## src/rtl/div_seq.sv

```systemverilog
// rtl/div_seq.sv - radix-2 restoring divide/remainder sequencer for RV32M DIV/DIVU/REM/REMU
// Optional feature macro: DIV_FASTPATH_EN (skip the iteration loop for trivial operands)
module div_seq #(
    parameter int         XLEN     = 32,
    parameter logic [5:0] ALU_DIV  = 6'd20,
    parameter logic [5:0] ALU_DIVU = 6'd21,
    parameter logic [5:0] ALU_REM  = 6'd22,
    parameter logic [5:0] ALU_REMU = 6'd23
) (
    input  logic            clk,
    input  logic            rst_n,
    input  logic            start,
    input  logic [5:0]      alucode,
    input  logic [XLEN-1:0] op1,
    input  logic [XLEN-1:0] op2,
    input  logic            flush,
    output logic            busy,
    output logic            stall,
    output logic            valid,
    output logic [XLEN-1:0] result
);

    localparam int              CW      = $clog2(XLEN) + 1;
    localparam logic [XLEN-1:0] INT_MIN = {1'b1, {(XLEN-1){1'b0}}};

    typedef enum logic [1:0] {
        S_IDLE = 2'd0,
        S_PREP = 2'd1,
        S_RUN  = 2'd2,
        S_FIX  = 2'd3
    } state_t;

    state_t state_q, state_d;

    // Latched operation and iteration datapath
    logic [5:0]      code_q;
    logic [XLEN-1:0] op1_q, op2_q;
    logic [XLEN-1:0] dvs_q;
    logic [XLEN-1:0] rem_q, quo_q;
    logic [CW-1:0]   cnt_q;
    logic            qneg_q, rneg_q;
    logic            dz_q, ovf_q;

    // Registered outputs
    logic            busy_q, busy_d;
    logic            valid_q, valid_d;
    logic [XLEN-1:0] result_q, result_d;

    logic            in_is_div, accept;
    logic            op_signed, op_is_rem;
    logic            op1_neg, op2_neg;
    logic [XLEN-1:0] abs1, abs2;
    logic            dz_w, ovf_w, go_fast;
    logic [XLEN:0]   rem_sh;
    logic            trial_ge;
    logic [XLEN-1:0] trial_rem;
    logic [XLEN-1:0] quo_fix, rem_fix, fix_val;

    assign in_is_div = (alucode == ALU_DIV) || (alucode == ALU_DIVU) ||
                       (alucode == ALU_REM) || (alucode == ALU_REMU);
    assign accept    = (state_q == S_IDLE) && start && in_is_div && !flush;

    assign op_signed = (code_q == ALU_DIV) || (code_q == ALU_REM);
    assign op_is_rem = (code_q == ALU_REM) || (code_q == ALU_REMU);

    // Magnitudes; INT_MIN maps to itself, which is its correct unsigned magnitude
    assign op1_neg = op_signed && op1_q[XLEN-1];
    assign op2_neg = op_signed && op2_q[XLEN-1];
    assign abs1    = op1_neg ? (-op1_q) : op1_q;
    assign abs2    = op2_neg ? (-op2_q) : op2_q;

    assign dz_w  = (op2_q == '0);
    assign ovf_w = op_signed && (op1_q == INT_MIN) && (op2_q == '1);

`ifdef DIV_FASTPATH_EN
    assign go_fast = dz_w || ovf_w || (abs1 < abs2);
`else
    assign go_fast = 1'b0;
`endif

    // One restoring step: the shifted partial remainder needs XLEN+1 bits,
    // but after a successful subtract it always fits back in XLEN bits.
    assign rem_sh    = {rem_q, quo_q[XLEN-1]};
    assign trial_ge  = (rem_sh >= {1'b0, dvs_q});
    assign trial_rem = rem_sh[XLEN-1:0] - dvs_q;

    assign quo_fix = qneg_q ? (-quo_q) : quo_q;
    assign rem_fix = rneg_q ? (-rem_q) : rem_q;

    // Final value selection; RISC-V special cases override the raw datapath
    always_comb begin
        fix_val = op_is_rem ? rem_fix : quo_fix;
        if (dz_q) begin
            fix_val = op_is_rem ? op1_q : '1;
        end else if (ovf_q) begin
            fix_val = op_is_rem ? '0 : INT_MIN;
        end
    end

    // FSM state register
    always_ff @(posedge clk or negedge rst_n) begin
        if (!rst_n) begin
            state_q <= S_IDLE;
        end else begin
            state_q <= state_d;
        end
    end

    // FSM next state; flush wins over every transition
    always_comb begin
        state_d = state_q;
        case (state_q)
            S_IDLE: if (accept) state_d = S_PREP;
            S_PREP: state_d = go_fast ? S_FIX : S_RUN;
            S_RUN:  if (cnt_q == CW'(1)) state_d = S_FIX;
            S_FIX:  state_d = S_IDLE;
            default: state_d = S_IDLE;
        endcase
        if (flush) state_d = S_IDLE;
    end

    // FSM outputs: busy follows the next state, valid only from an unflushed FIX
    always_comb begin
        busy_d   = (state_d != S_IDLE);
        valid_d  = (state_q == S_FIX) && !flush;
        result_d = valid_d ? fix_val : result_q;
    end

    // Output registers
    always_ff @(posedge clk or negedge rst_n) begin
        if (!rst_n) begin
            busy_q   <= 1'b0;
            valid_q  <= 1'b0;
            result_q <= '0;
        end else begin
            busy_q   <= busy_d;
            valid_q  <= valid_d;
            result_q <= result_d;
        end
    end

    // Operand latch, pre-processing and iteration datapath
    always_ff @(posedge clk or negedge rst_n) begin
        if (!rst_n) begin
            code_q <= '0;
            op1_q  <= '0;
            op2_q  <= '0;
            dvs_q  <= '0;
            rem_q  <= '0;
            quo_q  <= '0;
            cnt_q  <= '0;
            qneg_q <= 1'b0;
            rneg_q <= 1'b0;
            dz_q   <= 1'b0;
            ovf_q  <= 1'b0;
        end else begin
            case (state_q)
                S_IDLE: begin
                    if (accept) begin
                        code_q <= alucode;
                        op1_q  <= op1;
                        op2_q  <= op2;
                    end
                end
                S_PREP: begin
                    qneg_q <= op1_neg ^ op2_neg;
                    rneg_q <= op1_neg;
                    dz_q   <= dz_w;
                    ovf_q  <= ovf_w;
                    dvs_q  <= abs2;
                    cnt_q  <= CW'(XLEN);
                    rem_q  <= go_fast ? abs1 : '0;
                    quo_q  <= go_fast ? '0 : abs1;
                end
                S_RUN: begin
                    rem_q <= trial_ge ? trial_rem : rem_sh[XLEN-1:0];
                    quo_q <= {quo_q[XLEN-2:0], trial_ge};
                    cnt_q <= cnt_q - CW'(1);
                end
                default: begin
                end
            endcase
        end
    end

    assign busy   = busy_q;
    assign valid  = valid_q;
    assign result = result_q;
    assign stall  = busy_q || (start && in_is_div && (state_q == S_IDLE));

endmodule

```

## config.mk

```make
export PLATFORM = asap7
export DESIGN_NAME = div_seq
export DESIGN_NICKNAME = d
export VERILOG_FILES = /design/src/rtl/div_seq.sv
export SDC_FILE = /design/constraint.sdc
export NUM_CORES = 1
export LEC_CHECK = 0
export BUFFER_PORTS_ARGS = -buffer_cell BUFx2_ASAP7_75t_R
export CAP_MARGIN = 20
export CORE_ASPECT_RATIO = 0.8
export CORE_UTILIZATION = 59
export CORNER = TC
export DETAILED_ROUTE_END_ITERATION = 10
export GPL_TIMING_DRIVEN = 0
export PLACE_DENSITY_LB_ADDON = 0.15
export SLEW_MARGIN = 20
export SYNTH_ARGS = -nofsm -noshare
export SYNTH_HDL_FRONTEND = slang
export SYNTH_SLANG_ARGS = --single-unit
```

## constraint.sdc

```tcl
# times in ps, capacitances in fF
create_clock -name clk -period 628 [get_ports clk]
set_input_delay 31.4 -clock clk [delete_from_list [all_inputs] [get_ports clk]]
set_output_delay 31.4 -clock clk [all_outputs]
set_load 5 [all_outputs]
```

# After elaboration in Yosys (flattened, before gate mapping)
# Index checks and enable logic that the tools add are counted.
# Widths: inputs -> output; s select.
# classes
magnitude_cmp,1
n_mux,17
n_reduce_logical,22
n_addsub,6
n_eq_ne,13
bitwise,1
# ops
cell,n
$mux 32,10
$neg 32->32,4
$pmux 32 s2,2
$eq 32x32->1 const B,2
$eq 6x5->1 const B,7
$ge 33x32->1,1
$logic_not 32->1,1
$sub 32x32->32,1
$pmux 6 s2,1
$logic_and 1x1->1,10
$pmux 2 s4,1
$eq 6x1->1 const B,1
$logic_or 1x1->1,6
$mux 2,3
$sub 6x1->6 const B,1
$eq 2x2->1 const B,2
$reduce_bool 2->1,2
$eq 2x1->1 const B,1
$logic_not 2->1,1
$reduce_and 2->1,1
$logic_not 1->1,1
$xor 1x1->1,1
# word_totals
regBits,212
wordCells,75
out_inout_bits,35
input_bits,74

# Longest topological paths before layout
# Gate-level depths: netlist (run 1).
# logic_depth
depth_word,10
mapped_depth,14
ltp_nobuf,13

# Worst setup path before layout (run 1)
# No wires, ideal clock.
# synth_path
kind,reg-to-reg
start,register dvs_q[0]
end,register rem_q[22]
path_slack_ps,174.8
stages_incl_launch_ff,14
path_buffers,0
synth_period_minus_slack_ps,453.2
t_arrival_ps,431.8
setup_ps,21.4
t_required_ps,606.6
path_cell_list,DFFASRHQNx1 INVx1 NAND2x1 FAx1 INVx1 AO221x1 AND4x2 OA31x2 OA31x2 OR4x1 AND5x1 OR4x1 XOR2x2 AO221x1
# synth_between
elab_chain_cells,3
elab_cells_between_ends,4
classes_between,add/sub: 1; order compare: 1; mux: 2
# synth_rtl
item,line_no,text
start: declaration,38,logic [XLEN-1:0] dvs_q;
start signal: assignment,170,dvs_q <= abs2;
$sub 32x32->32 or $ge 33x32->1 (tied branches),"85, 84",
$mux 32 *,176,rem_q <= trial_ge ? trial_rem : rem_sh[XLEN-1:0];
$pmux 32 s2 *,157,case (state_q)
end signal: assignment,172,rem_q <= go_fast ? abs1 : '0;
end signal: assignment,176,
end: declaration,39,"logic [XLEN-1:0] rem_q, quo_q;"
# Mark *: on every way between the ends. The rest lies on a longest branch, timed or not.
# A chain may end at the register's enable or synchronous reset.

# Worst setup path after layout (run 1)
# layout_path
start,register rem_q[0]
end,register rem_q[22]
# layout_between
elab_chain_cells,3
elab_cells_between_ends,4
classes_between,add/sub: 1; order compare: 1; mux: 2
# layout_rtl
item,line_no
$sub 32x32->32 or $ge 33x32->1 (tied branches),"85, 84"
$mux 32 *,176
$pmux 32 s2 *,157
# Marked as above.

==> summary.txt, run 1 <==
Detailed routing
  – WL final: 6.134 mm
  – Vias: 19.10k
  – Iteration-0 DRC count of the detailed router: 603
  – Drt pass-1 iters: 6
  – WL per Instance: 2.569 um
  – Final ANT Viol Nets: 0
  – DR vias/cell: 7.999
  – # DRC: 0

Global routing
  – Gr usage total: 15.25%
  – Number of global-route vias before repair: 16.79k
  – Largest net degree at the start of global routing: 86
  – Remaining global-route overflow: 0
  – Global-route wire length before repair: 9.238 mm

Cells and area
  – Most common cell after layout, fill and taps aside: BUFx2
  – Diode count: 0
  – Commonest non-fill, non-tap cells in the layout: BUFx2, AO21x1, DFFASRHQNx1, TIEHIx1, INVx1
  – Area grow syn2layout: 18.10%
  – Proportion of layout cells with a drive suffix above 1: 38.44%
  – Final net count: 2326

STA
  – RSZ-0062 raised after global routing: false
  – Hold Violations, Final: 0
  – Final Cycle Share: 79.47%
  – Slew Limit Fails: 0
  – Clock Skews: 11.30 ps
  – Fmax: 2004 MHz
  – Final setup violation count: 0
  – Post-layout min period: 499.1 ps
  – Worst-margin pin slew: 133.2 ps
  – Setup TNS: 0 ps
  – Max_slew headroom: 58.39%

Critical path
  – Critical Path Sink Type: register
  – Critical path data arrival time: 560 ps
  – WS Path Type: reg -> reg
  – Setup crit start kind: register
  – Crit path max fanout: 10
  – Worst path max stage delay: 55 ps
  – Crit path cell chain: BUFx3 > INVx1 > FAx1 > INVx1 > AO221x1 > AND4x2 > OA31x2 > OA31x2 > OR4x1 > AND5x1 > OR4x1 > XOR2x2 > AO221x1
  – R2R depth: 13
  – Reg2Reg Capture Point: rem_q[22]$_DFFE_PN0P_
  – Reg-to-reg setup timing slack: 129 ps
  – Top delay family on crit path: simple AND/OR/NAND/NOR gates
  – CP bufs+invs: 3
  – Crit path required time: 689 ps
  – Worst path slowest cell: DFFASRHQNx1
  – Worst r2r src: rem_q[0]$_DFFE_PN0P_

Placed design
  – Port bufs: 108
  – Detailed placement HPWL: 4.586 mm
  – GPL Wtd Cong: 0.6210

Logic synthesis
  – Synth Register Bits: 212
  – Post-Syn Area: 231.5 sq um
  – Register area share after synthesis: 34.71%
  – Async set-reset flop share out of synthesis: 100.0%
  – Synth Area per Inst: 0.1349 sq um
  – Yosys cell types: 46
  – Cells after synthesis: 1716
  – Synth warn: 1
  – Predominant post-synthesis flop cell: DFFASRHQNx1

Die
  – Die area: 476.2 sq um
  – Row count: 65
  – Starting Density: 59.74%
  – Die height: 19.72 um
  – Io pins: 109
  – CORE AREA: 387.6 sq um
  – Die W: 24.15 um

Min path
  – Worst hold path class: in -> async

Power and ir drop
  – Leak: 222.9 nW
  – Total power draw: 2.023 mW
  – Peak supply drop: 0.004059 V
  – Pwr Density: 7399 nW/um^2

Clocking
  – Clock sinks: 212
  – Worst skew pair latency: 87 ps
  – Max Buffers Root-to-Sink: 3
  – Num CTS Buffers: 14
  – Clock Tree Root: BUFx8
  – CTS H-Tree Depth: 1
  – CTS tree: built
  – Clock slew at reported path FFs: 17 ps

Job
  – Max-Cap Viols: 0

Status
  – Status: complete, no violations
-- through the flow --
| step | hold slack (ps) | setup slack [ps] | utilization (%) | instance area (sq um) | instances |
|---|---|---|---|---|---|
| final | 0.5945 | 128.9 | 70.55 | 273.5 | 2388 |
| after global routing | 3.204 | 117.8 | 70.55 | 273.5 | 2388 |
| after CTS | 0.1606 | 134.6 | 70.53 | 273.4 | 2387 |
| after detailed placement | 44.73 | 140.0 | 65.38 | 253.4 | 2167 |
| after global placement | 55.40 | 149.4 | 65.13 | 252.4 | 2165 |
| after floorplan | 10.24 | 174.8 | - | 240.8 | 1927 |
-- worst reg2reg max path, stage delays in order, from the launching register on --
cell	delay, ps
DFFASRHQNx1	55
BUFx3	32
INVx1	22
FAx1	35
INVx1	22
AO221x1	41
AND4x2	32
OA31x2	30
OA31x2	25
OR4x1	48
AND5x1	32
OR4x1	40
XOR2x2	35
AO221x1	24
-- cell type report --
type	instances	area [sq um]
Buffer	115	9.404
Clock buffer	18	4.782
Clock inverter	5	0.7290
Fill cell	1894	114.1
Inverter	136	5.949
Multi-Input combinational cell	1252	135.8
Sequential cell	212	80.37
Tap cell	130	3.791
Tie cell	212	9.273
Timing Repair Buffer	308	23.39
-- worst max-delay path by stage --
stage | startpoint | end | slack (ps) | cells after the start
floorplan | dvs_q[0]$_DFFE_PN0P_ | rem_q[22]$_DFFE_PN0P_ | 175 | 13
global placement | rem_q[0]$_DFFE_PN0P_ | rem_q[22]$_DFFE_PN0P_ | 149 | 13
detailed placement | dvs_q[0]$_DFFE_PN0P_ | rem_q[22]$_DFFE_PN0P_ | 140 | 13
CTS | rem_q[0]$_DFFE_PN0P_ | rem_q[22]$_DFFE_PN0P_ | 135 | 13
global route | rem_q[0]$_DFFE_PN0P_ | rem_q[22]$_DFFE_PN0P_ | 118 | 13
finish | rem_q[0]$_DFFE_PN0P_ | rem_q[22]$_DFFE_PN0P_ | 129 | 13
-- registers in the layout, indices dropped and copies added (netlist names) --
name / count
dvs_q: 32
op1_q: 32
op2_q: 32
quo_q: 32
rem_q: 32
result: 32
cnt_q: 6
code_q: 6
state_q: 2
busy: 1
dz_q: 1
ovf_q: 1
qneg_q: 1
rneg_q: 1
valid: 1
-- cell usage after synthesis, types with 14 or more instances --
cell type,instances,area [sq um]
OAI21x1,23,2.683
OR3x1,49,4.287
MAJx2,14,1.837
AOI21x1,46,5.365
DFFASRHQNx1,212,80.36
AND4x1,44,4.491
XOR2x2,40,6.415
OA211x2,57,6.648
NAND2x1,51,4.461
BUFx2,93,6.780
AO21x1,303,26.51
XNOR2x2,127,20.37
AND2x2,97,8.486
AO221x1,19,2.770
AO32x1,28,3.266
OA21x2,39,3.980
INVx1,136,5.949
NOR2x1,125,10.94
AND3x1,74,6.474
OR2x2,17,1.487
NAND3x1,17,2.726
-- what timing repair did --
action                    in CTS  in global routing
setup buffers                  0                  0
hold buffers                 197                  1
hold endpoints to repair     130                  1
-- per-layer routing --
| metal | global-route usage (%) | vias to the layer above | wire length, um |
|---|---|---|---|
| M1 | - | 6828 | - |
| M2 | 37.80 | 10420 | 2148 |
| M3 | 29.17 | 1730 | 2818 |
| M4 | 6.115 | 123 | 1051 |
| M5 | 1.815 | 4 | 113 |
| M6 | 0 | 0 | 2 |
| M7 | 0 | - | 0 |
-- power by group --
group          switching, mW  leakage [nW]  internal, mW
combinational          0.494           178         0.598
sequential             0.155          36.9         0.462
clock                  0.150          8.06         0.165
total                  0.799           223          1.22
-- cells by family (layout without fill, tap and decap cells) --
logic type,after synthesis,in the layout,share of synthesized area [%]
buffers and inverters,251,582,6.631
AOI/OAI and AO/OA,554,554,24.93
other,1,212,0.01889
and+or+nand+nor,513,513,21.04
DFF,212,212,34.71
adders and majority gates,15,15,0.8816
xor gates and xnor gates,170,170,11.79
(Power assumes the default switching activity.)
==> run 2: changes to the inputs <==
- clock period: 628 -> 470 ps (I/O delays scaled with it)
==> run 2 against run 1 <==
Combinational power is 42% higher. Largest cell class unchanged. Largest power group unchanged. Final cell count is 2.2% higher. Hold slack better by 6.1 ps.
==> summary.txt, run 2 (synthesis gave the netlist of run 1 again) <==
Cells and area
  – Final net count: 2378
  – Diode count: 0
  – Area of the multi-input gates: 135.8 sq um
  – Area grow syn2layout: 20.31%
  – Layout fillers: 1874
  – Sequential cell area: 80.37 sq um
  – Commonest non-fill, non-tap cells in the layout: BUFx2, AO21x1, DFFASRHQNx1, TIEHIx1, INVx1
  – Proportion of layout cells with a drive suffix above 1: 40.35%
  – Most common cell after layout, fill and taps aside: BUFx2

Critical path
  – Setup crit start kind: register
  – Reg-to-reg setup timing slack: 4 ps
  – Worst path max stage delay: 81 ps
  – Reg2Reg Capture Point: rem_q[19]$_DFFE_PN0P_
  – Crit path cell chain: XNOR2x2 > AND4x2 > AND4x1 > AO21x2 > AO211x2 > AO211x2 > AND4x1 > BUFx6f > BUFx12f > BUFx12f > AO21x1 > AO22x2
  – Crit path max fanout: 10
  – Worst r2r src: dvs_q[23]$_DFFE_PN0P_
  – Worst path slowest cell: DFFASRHQNx1
  – Crit path required time: 532 ps
  – Critical path data arrival time: 529 ps
  – WS Path Type: reg -> reg
  – R2R depth: 12
  – Critical Path Sink Type: register

Power and ir drop
  – Sw Pwr: 1.086 mW
  – Switch share: 39.08%
  – Total power draw: 2.779 mW
  – Flop pwr share: 29.1%
  – Leak: 231.5 nW
  – Clk pwr share: 15.1%
  – Logic pwr share: 55.7%
  – Peak supply drop: 0.005526 V
  – Internal Power: 1.693 mW
  – Pwr Density: 9977 nW/um^2

Placed design
  – Detailed placement HPWL: 4.586 mm
  – Port bufs: 108
  – GPL Wtd Cong: 0.6210

Clocking
  – Num CTS Buffers: 14
  – Max Buffers Root-to-Sink: 3
  – Worst skew pair latency: 87 ps
  – Clock sinks: 212
  – CTS H-Tree Depth: 1
  – Clock Tree Root: BUFx8
  – Clock slew at reported path FFs: 19 ps
  – CTS tree: built

Min path
  – Hold EP: op1_q[9]$_DFFE_PN0P_
  – Worst hold path class: in -> reg
  – Hold Crit Depth: 5
  – Min-delay src: op1[9]

Detailed routing
  – Vias: 19.48k
  – Final ANT Viol Nets: 0
  – WL per Instance: 2.561 um
  – # DRC: 0
  – DR WL M3: 2.879 mm
  – Routed length on M2: 2.140 mm
  – Wire length on M4: 1.108 mm
  – Drt pass-1 iters: 4
  – WL final: 6.249 mm
  – DR vias/cell: 7.985
  – Iteration-0 DRC count of the detailed router: 564

STA
  – RSZ-0062 raised after global routing: true
  – Fmax: 2144 MHz
  – Clock Skews: 11.14 ps
  – Max_slew headroom: 59.46%
  – Hold Violations, Final: 0
  – Final Cycle Share: 99.22%
  – Worst-margin pin slew: 129.7 ps
  – Slew Limit Fails: 0
  – Setup TNS: 0 ps
  – Post-layout min period: 466.3 ps
  – Final setup violation count: 0

Global routing
  – Gr usage total: 15.42%
  – Global-route wire length before repair: 9.321 mm
  – Remaining global-route overflow: 0
  – Number of global-route vias before repair: 16.91k
  – Largest net degree at the start of global routing: 86

Die
  – Die area: 476.2 sq um
  – CORE AREA: 387.6 sq um
  – Row count: 65
  – Die height: 19.72 um
  – Die W: 24.15 um
  – Io pins: 109
  – Starting Density: 59.74%

Status
  – Status: complete, no violations

Job
  – Max-Cap Viols: 0
-- run 2: changes by cell type in the layout (fill, tap and decap cells not counted), sizes merged --
cell and change:
BUF +52
-- run 2: how the worst max path moves through the flow --
stage                                startpoint               endpoint  slack [ps]  cells after the start
after floorplan            dvs_q[0]$_DFFE_PN0P_  rem_q[22]$_DFFE_PN0P_          17                     13
after global placement     rem_q[0]$_DFFE_PN0P_  rem_q[22]$_DFFE_PN0P_          -9                     13
after detailed placement   dvs_q[0]$_DFFE_PN0P_  rem_q[22]$_DFFE_PN0P_         -18                     13
after CTS                 dvs_q[15]$_DFFE_PN0P_  rem_q[19]$_DFFE_PN0P_         0.5                     12
after global routing       dvs_q[0]$_DFFE_PN0P_  rem_q[30]$_DFFE_PN0P_          -8                     13
final                     dvs_q[23]$_DFFE_PN0P_  rem_q[19]$_DFFE_PN0P_           4                     12
-- run 2: cell type report --
class,instances,area share [%]
Clock inverter,5,0.2617
Clock buffer,18,1.717
Buffer,115,3.507
Inverter,136,2.177
Timing Repair Buffer,360,10.04
Multi-Input combinational cell,1252,48.76
Sequential cell,212,28.85
Tie cell,212,3.329
Tap cell,130,1.361
-- run 2: routing by layer --
| metal | vias to the layer above | share of wire [%] | track usage, % |
|---|---|---|---|
| M3 | 1826 | 46 | 29.60 |
| M5 | 0 | 1.9 | 1.806 |
| M7 | - | 0 | 0 |
| M4 | 154 | 18 | 6.763 |
| M6 | 0 | 0 | 0 |
| M2 | 10570 | 34 | 37.54 |
| M1 | 6932 | - | - |
-- run 2: power by group through the flow --
stage / combinational [mW] / sequential (mW) / clock [mW]
6_report: 1.55 / 0.810 / 0.420
5_1_grt: 1.60 / 0.815 / 0.437
4_1_cts: 1.46 / 0.812 / 0.421
3_5_place_dp: 1.37 / 0.825 / 0
3_3_place_gp: 1.36 / 0.825 / 0
2_1_floorplan: 1.22 / 0.775 / 0
-- run 2: critical path, delay by kind of cell, from the launching register on --
family	cells	cell delay (ps)
xor gates and xnor gates	1	42
DFF	1	81
buffers and inverters	3	67
AOI/OAI and AO/OA	5	123
and+or+nand+nor	3	115
-- run 2: timing repair --
action	CTS	global route
setup endpoints to repair	14	27
pin swaps	6	11
setup buffers	12	38
hold buffers	200	0
hold endpoints to repair	132	0
-- run 2: through the flow --
stage	setup slack (ps)	cells	cell area, sq um	utilization (%)	hold slack, ps
finish	3.668	2440	278.6	71.87	6.697
global route	-8.433	2440	278.6	71.87	1.457
CTS	0.5226	2402	274.8	70.90	4.364
detailed placement	-17.96	2167	253.4	65.38	36.83
global placement	-8.578	2165	252.4	65.13	48.03
floorplan	16.81	1927	240.8	-	2.337
==> run 3: changes to the inputs <==
- CORE_UTILIZATION: 59 -> 56
- CTS_BUF_LIST: default -> BUFx16f_ASAP7_75t_R
- clock period: 470 -> 400 ps (I/O delays scaled with it)
==> run 3 against run 2 <==
Die area up 4.9%. Sequential share of layout area down 0.74 points. Clock skew down 2.6 ps. Critical path type unchanged. Clock power up 20%. Combinational power up 32%. Flip-flop and latch count unchanged. Final cell count up 1.1%. Worst setup slack worse by 59 ps. Count of clock-buffer cells in the layout down 3. Utilization down 2.2 points. Critical endpoint is now rem_q[14]$_DFFE_PN0P_. The flow now finishes with violations (negative setup slack).
==> summary.txt, run 3 (synthesis gave the netlist of run 1 again) <==
Detailed routing
  – # DRC: 0
  – Iteration-0 DRC count of the detailed router: 598
  – Vias: 19.28k
  – WL per Instance: 2.595 um
  – WL final: 6.404 mm
  – Final ANT Viol Nets: 0
  – DR vias/cell: 7.814
  – Drt pass-1 iters: 4

STA
  – Max_slew headroom: 32.68%
  – Final setup violation count: 43
  – Hold Violations, Final: 0
  – Clock Skews: 8.513 ps
  – Fmax: 2198 MHz
  – Final worst slack: -54.94 ps
  – Worst hold slack: 0.8370 ps
  – Worst-margin pin slew: 215.4 ps
  – RSZ-0062 raised after global routing: true
  – Slew Limit Fails: 0
  – Final Cycle Share: 113.7%
  – Setup TNS: -1468 ps
  – Post-layout min period: 454.9 ps

Die
  – Die height: 20.19 um
  – Die W: 24.73 um
  – Io pins: 109
  – CORE AREA: 410.3 sq um
  – Starting Density: 56.44%
  – Die area: 499.3 sq um
  – Row count: 67

Clocking
  – CTS H-Tree Depth: 1
  – Num CTS Buffers: 14
  – Max Buffers Root-to-Sink: 3
  – Clock slew at reported path FFs: 19 ps
  – Clock Tree Root: BUFx16f
  – CTS tree: built
  – Clock sinks: 212
  – Worst skew pair latency: 72 ps

Placed design
  – Detailed placement HPWL: 4.698 mm
  – Port bufs: 108
  – Worst slack, placed: -72.84 ps
  – Post-DP Area: 256.4 sq um
  – GPL Wtd Cong: 0.6205
  – Placed cell count: 2172

Job
  – Max-Cap Viols: 0

Power and ir drop
  – Total power draw: 3.470 mW
  – Peak supply drop: 0.004522 V
  – Pwr Density: 12140 nW/um^2
  – Leak: 250.6 nW

Cells and area
  – Final instance area: 285.9 sq um
  – Post-Layout Cell Count: 2468
  – Commonest non-fill, non-tap cells in the layout: BUFx2, AO21x1, DFFASRHQNx1, TIEHIx1, BUFx3
  – Diode count: 0
  – Most common cell after layout, fill and taps aside: BUFx2
  – Area grow syn2layout: 23.48%
  – Final net count: 2402
  – Final design utilization: 69.69%
  – Proportion of layout cells with a drive suffix above 1: 41.82%

Critical path
  – Setup crit start kind: register
  – Crit path cell chain: BUFx6f > NAND2x2 > FAx1 > INVx1 > AO221x1 > AND4x2 > OA31x2 > OA31x2 > OR4x1 > BUFx3 > XNOR2x2 > AND2x2 > XNOR2x2 > AO22x1
  – WS Path Type: reg -> reg
  – R2R depth: 14
  – Critical Path Sink Type: register
  – Critical path data arrival time: 504 ps
  – Crit path max fanout: 5
  – Crit path required time: 449 ps
  – Worst path slowest cell: DFFASRHQNx1
  – Worst path max stage delay: 66 ps

Global routing
  – Number of global-route vias before repair: 16.83k
  – Remaining global-route overflow: 0
  – Global-route wire length before repair: 9.489 mm
  – Gr usage total: 15.10%
  – Largest net degree at the start of global routing: 69

Status
  – Status: finished, violations left
  – Violated checks: negative setup slack

Min path
  – Worst hold path class: in -> async
[run 3: cell types whose count changed in the layout (fill, tap and decap cells not counted), sizes merged]
cell	change
INV	+3
BUF	+21
[run 3: worst max-delay path: cells and delay by family (launching register included)]
| kind | cells | cell delay [ps] |
|---|---|---|
| adders and majority gates | 1 | 24 |
| DFF | 1 | 66 |
| xor gates and xnor gates | 2 | 60 |
| and+or+nand+nor | 4 | 100 |
| AOI/OAI and AO/OA | 4 | 116 |
| buffers and inverters | 3 | 68 |
[run 3: final cells by class]
type	instances	area (sq um)
Tie cell	212	9.273
Buffer	112	9.812
Sequential cell	212	80.37
Clock inverter	8	0.7727
Tap cell	134	3.907
Fill cell	2079	124.4
Inverter	136	6.138
Clock buffer	15	4.811
Timing Repair Buffer	387	32.86
Multi-Input combinational cell	1252	138.0
[run 3: layer usage]
metal	wire (um)	vias to the layer above	track usage (%)
M3	2898	1661	28.40
M4	1118	121	6.046
M6	1	2	0.02504
M5	101	2	1.503
M1	-	6979	-
M7	5	-	0.1127
M2	2278	10520	38.22
[run 3: repair_timing]
item / in CTS / in global routing
setup buffers: 116 / 26
cloned: 3 / 0
setup endpoints to repair: 50 / 52
pin swaps: 42 / 48
endpoints found under the hold margin: 116 / 0
hold buffers: 132 / 0
gates resized for setup: 49 / 8
[run 3: power breakdown]
| group | internal, mW | switching [mW] | total (mW) | leakage, nW |
|---|---|---|---|---|
| clock | 0.266 | 0.239 | 0.505 | 8.25 |
| sequential | 0.724 | 0.197 | 0.921 | 36.9 |
| combinational | 1.15 | 0.895 | 2.04 | 206 |
| total | 2.14 | 1.33 | 3.47 | 251 |
[run 3: worst paths after layout]
| path | to | from | slack (ps) |
|---|---|---|---|
| max in group asynchronous | op1_q[15]$_DFFE_PN0P_ | rst_n | 293 |
| min in group clk | op1_q[3]$_DFFE_PN0P_ | op1[3] | 3 |
| min | rem_q[25]$_DFFE_PN0P_ | rst_n | 0.8 |
| max | rem_q[14]$_DFFE_PN0P_ | quo_q[31]$_DFFE_PN0P_ | -55 |
| min reg2reg | result[15]$_DFFE_PN0P_ | result[15]$_DFFE_PN0P_ | 57 |
| max reg2reg | rem_q[14]$_DFFE_PN0P_ | quo_q[31]$_DFFE_PN0P_ | -55 |
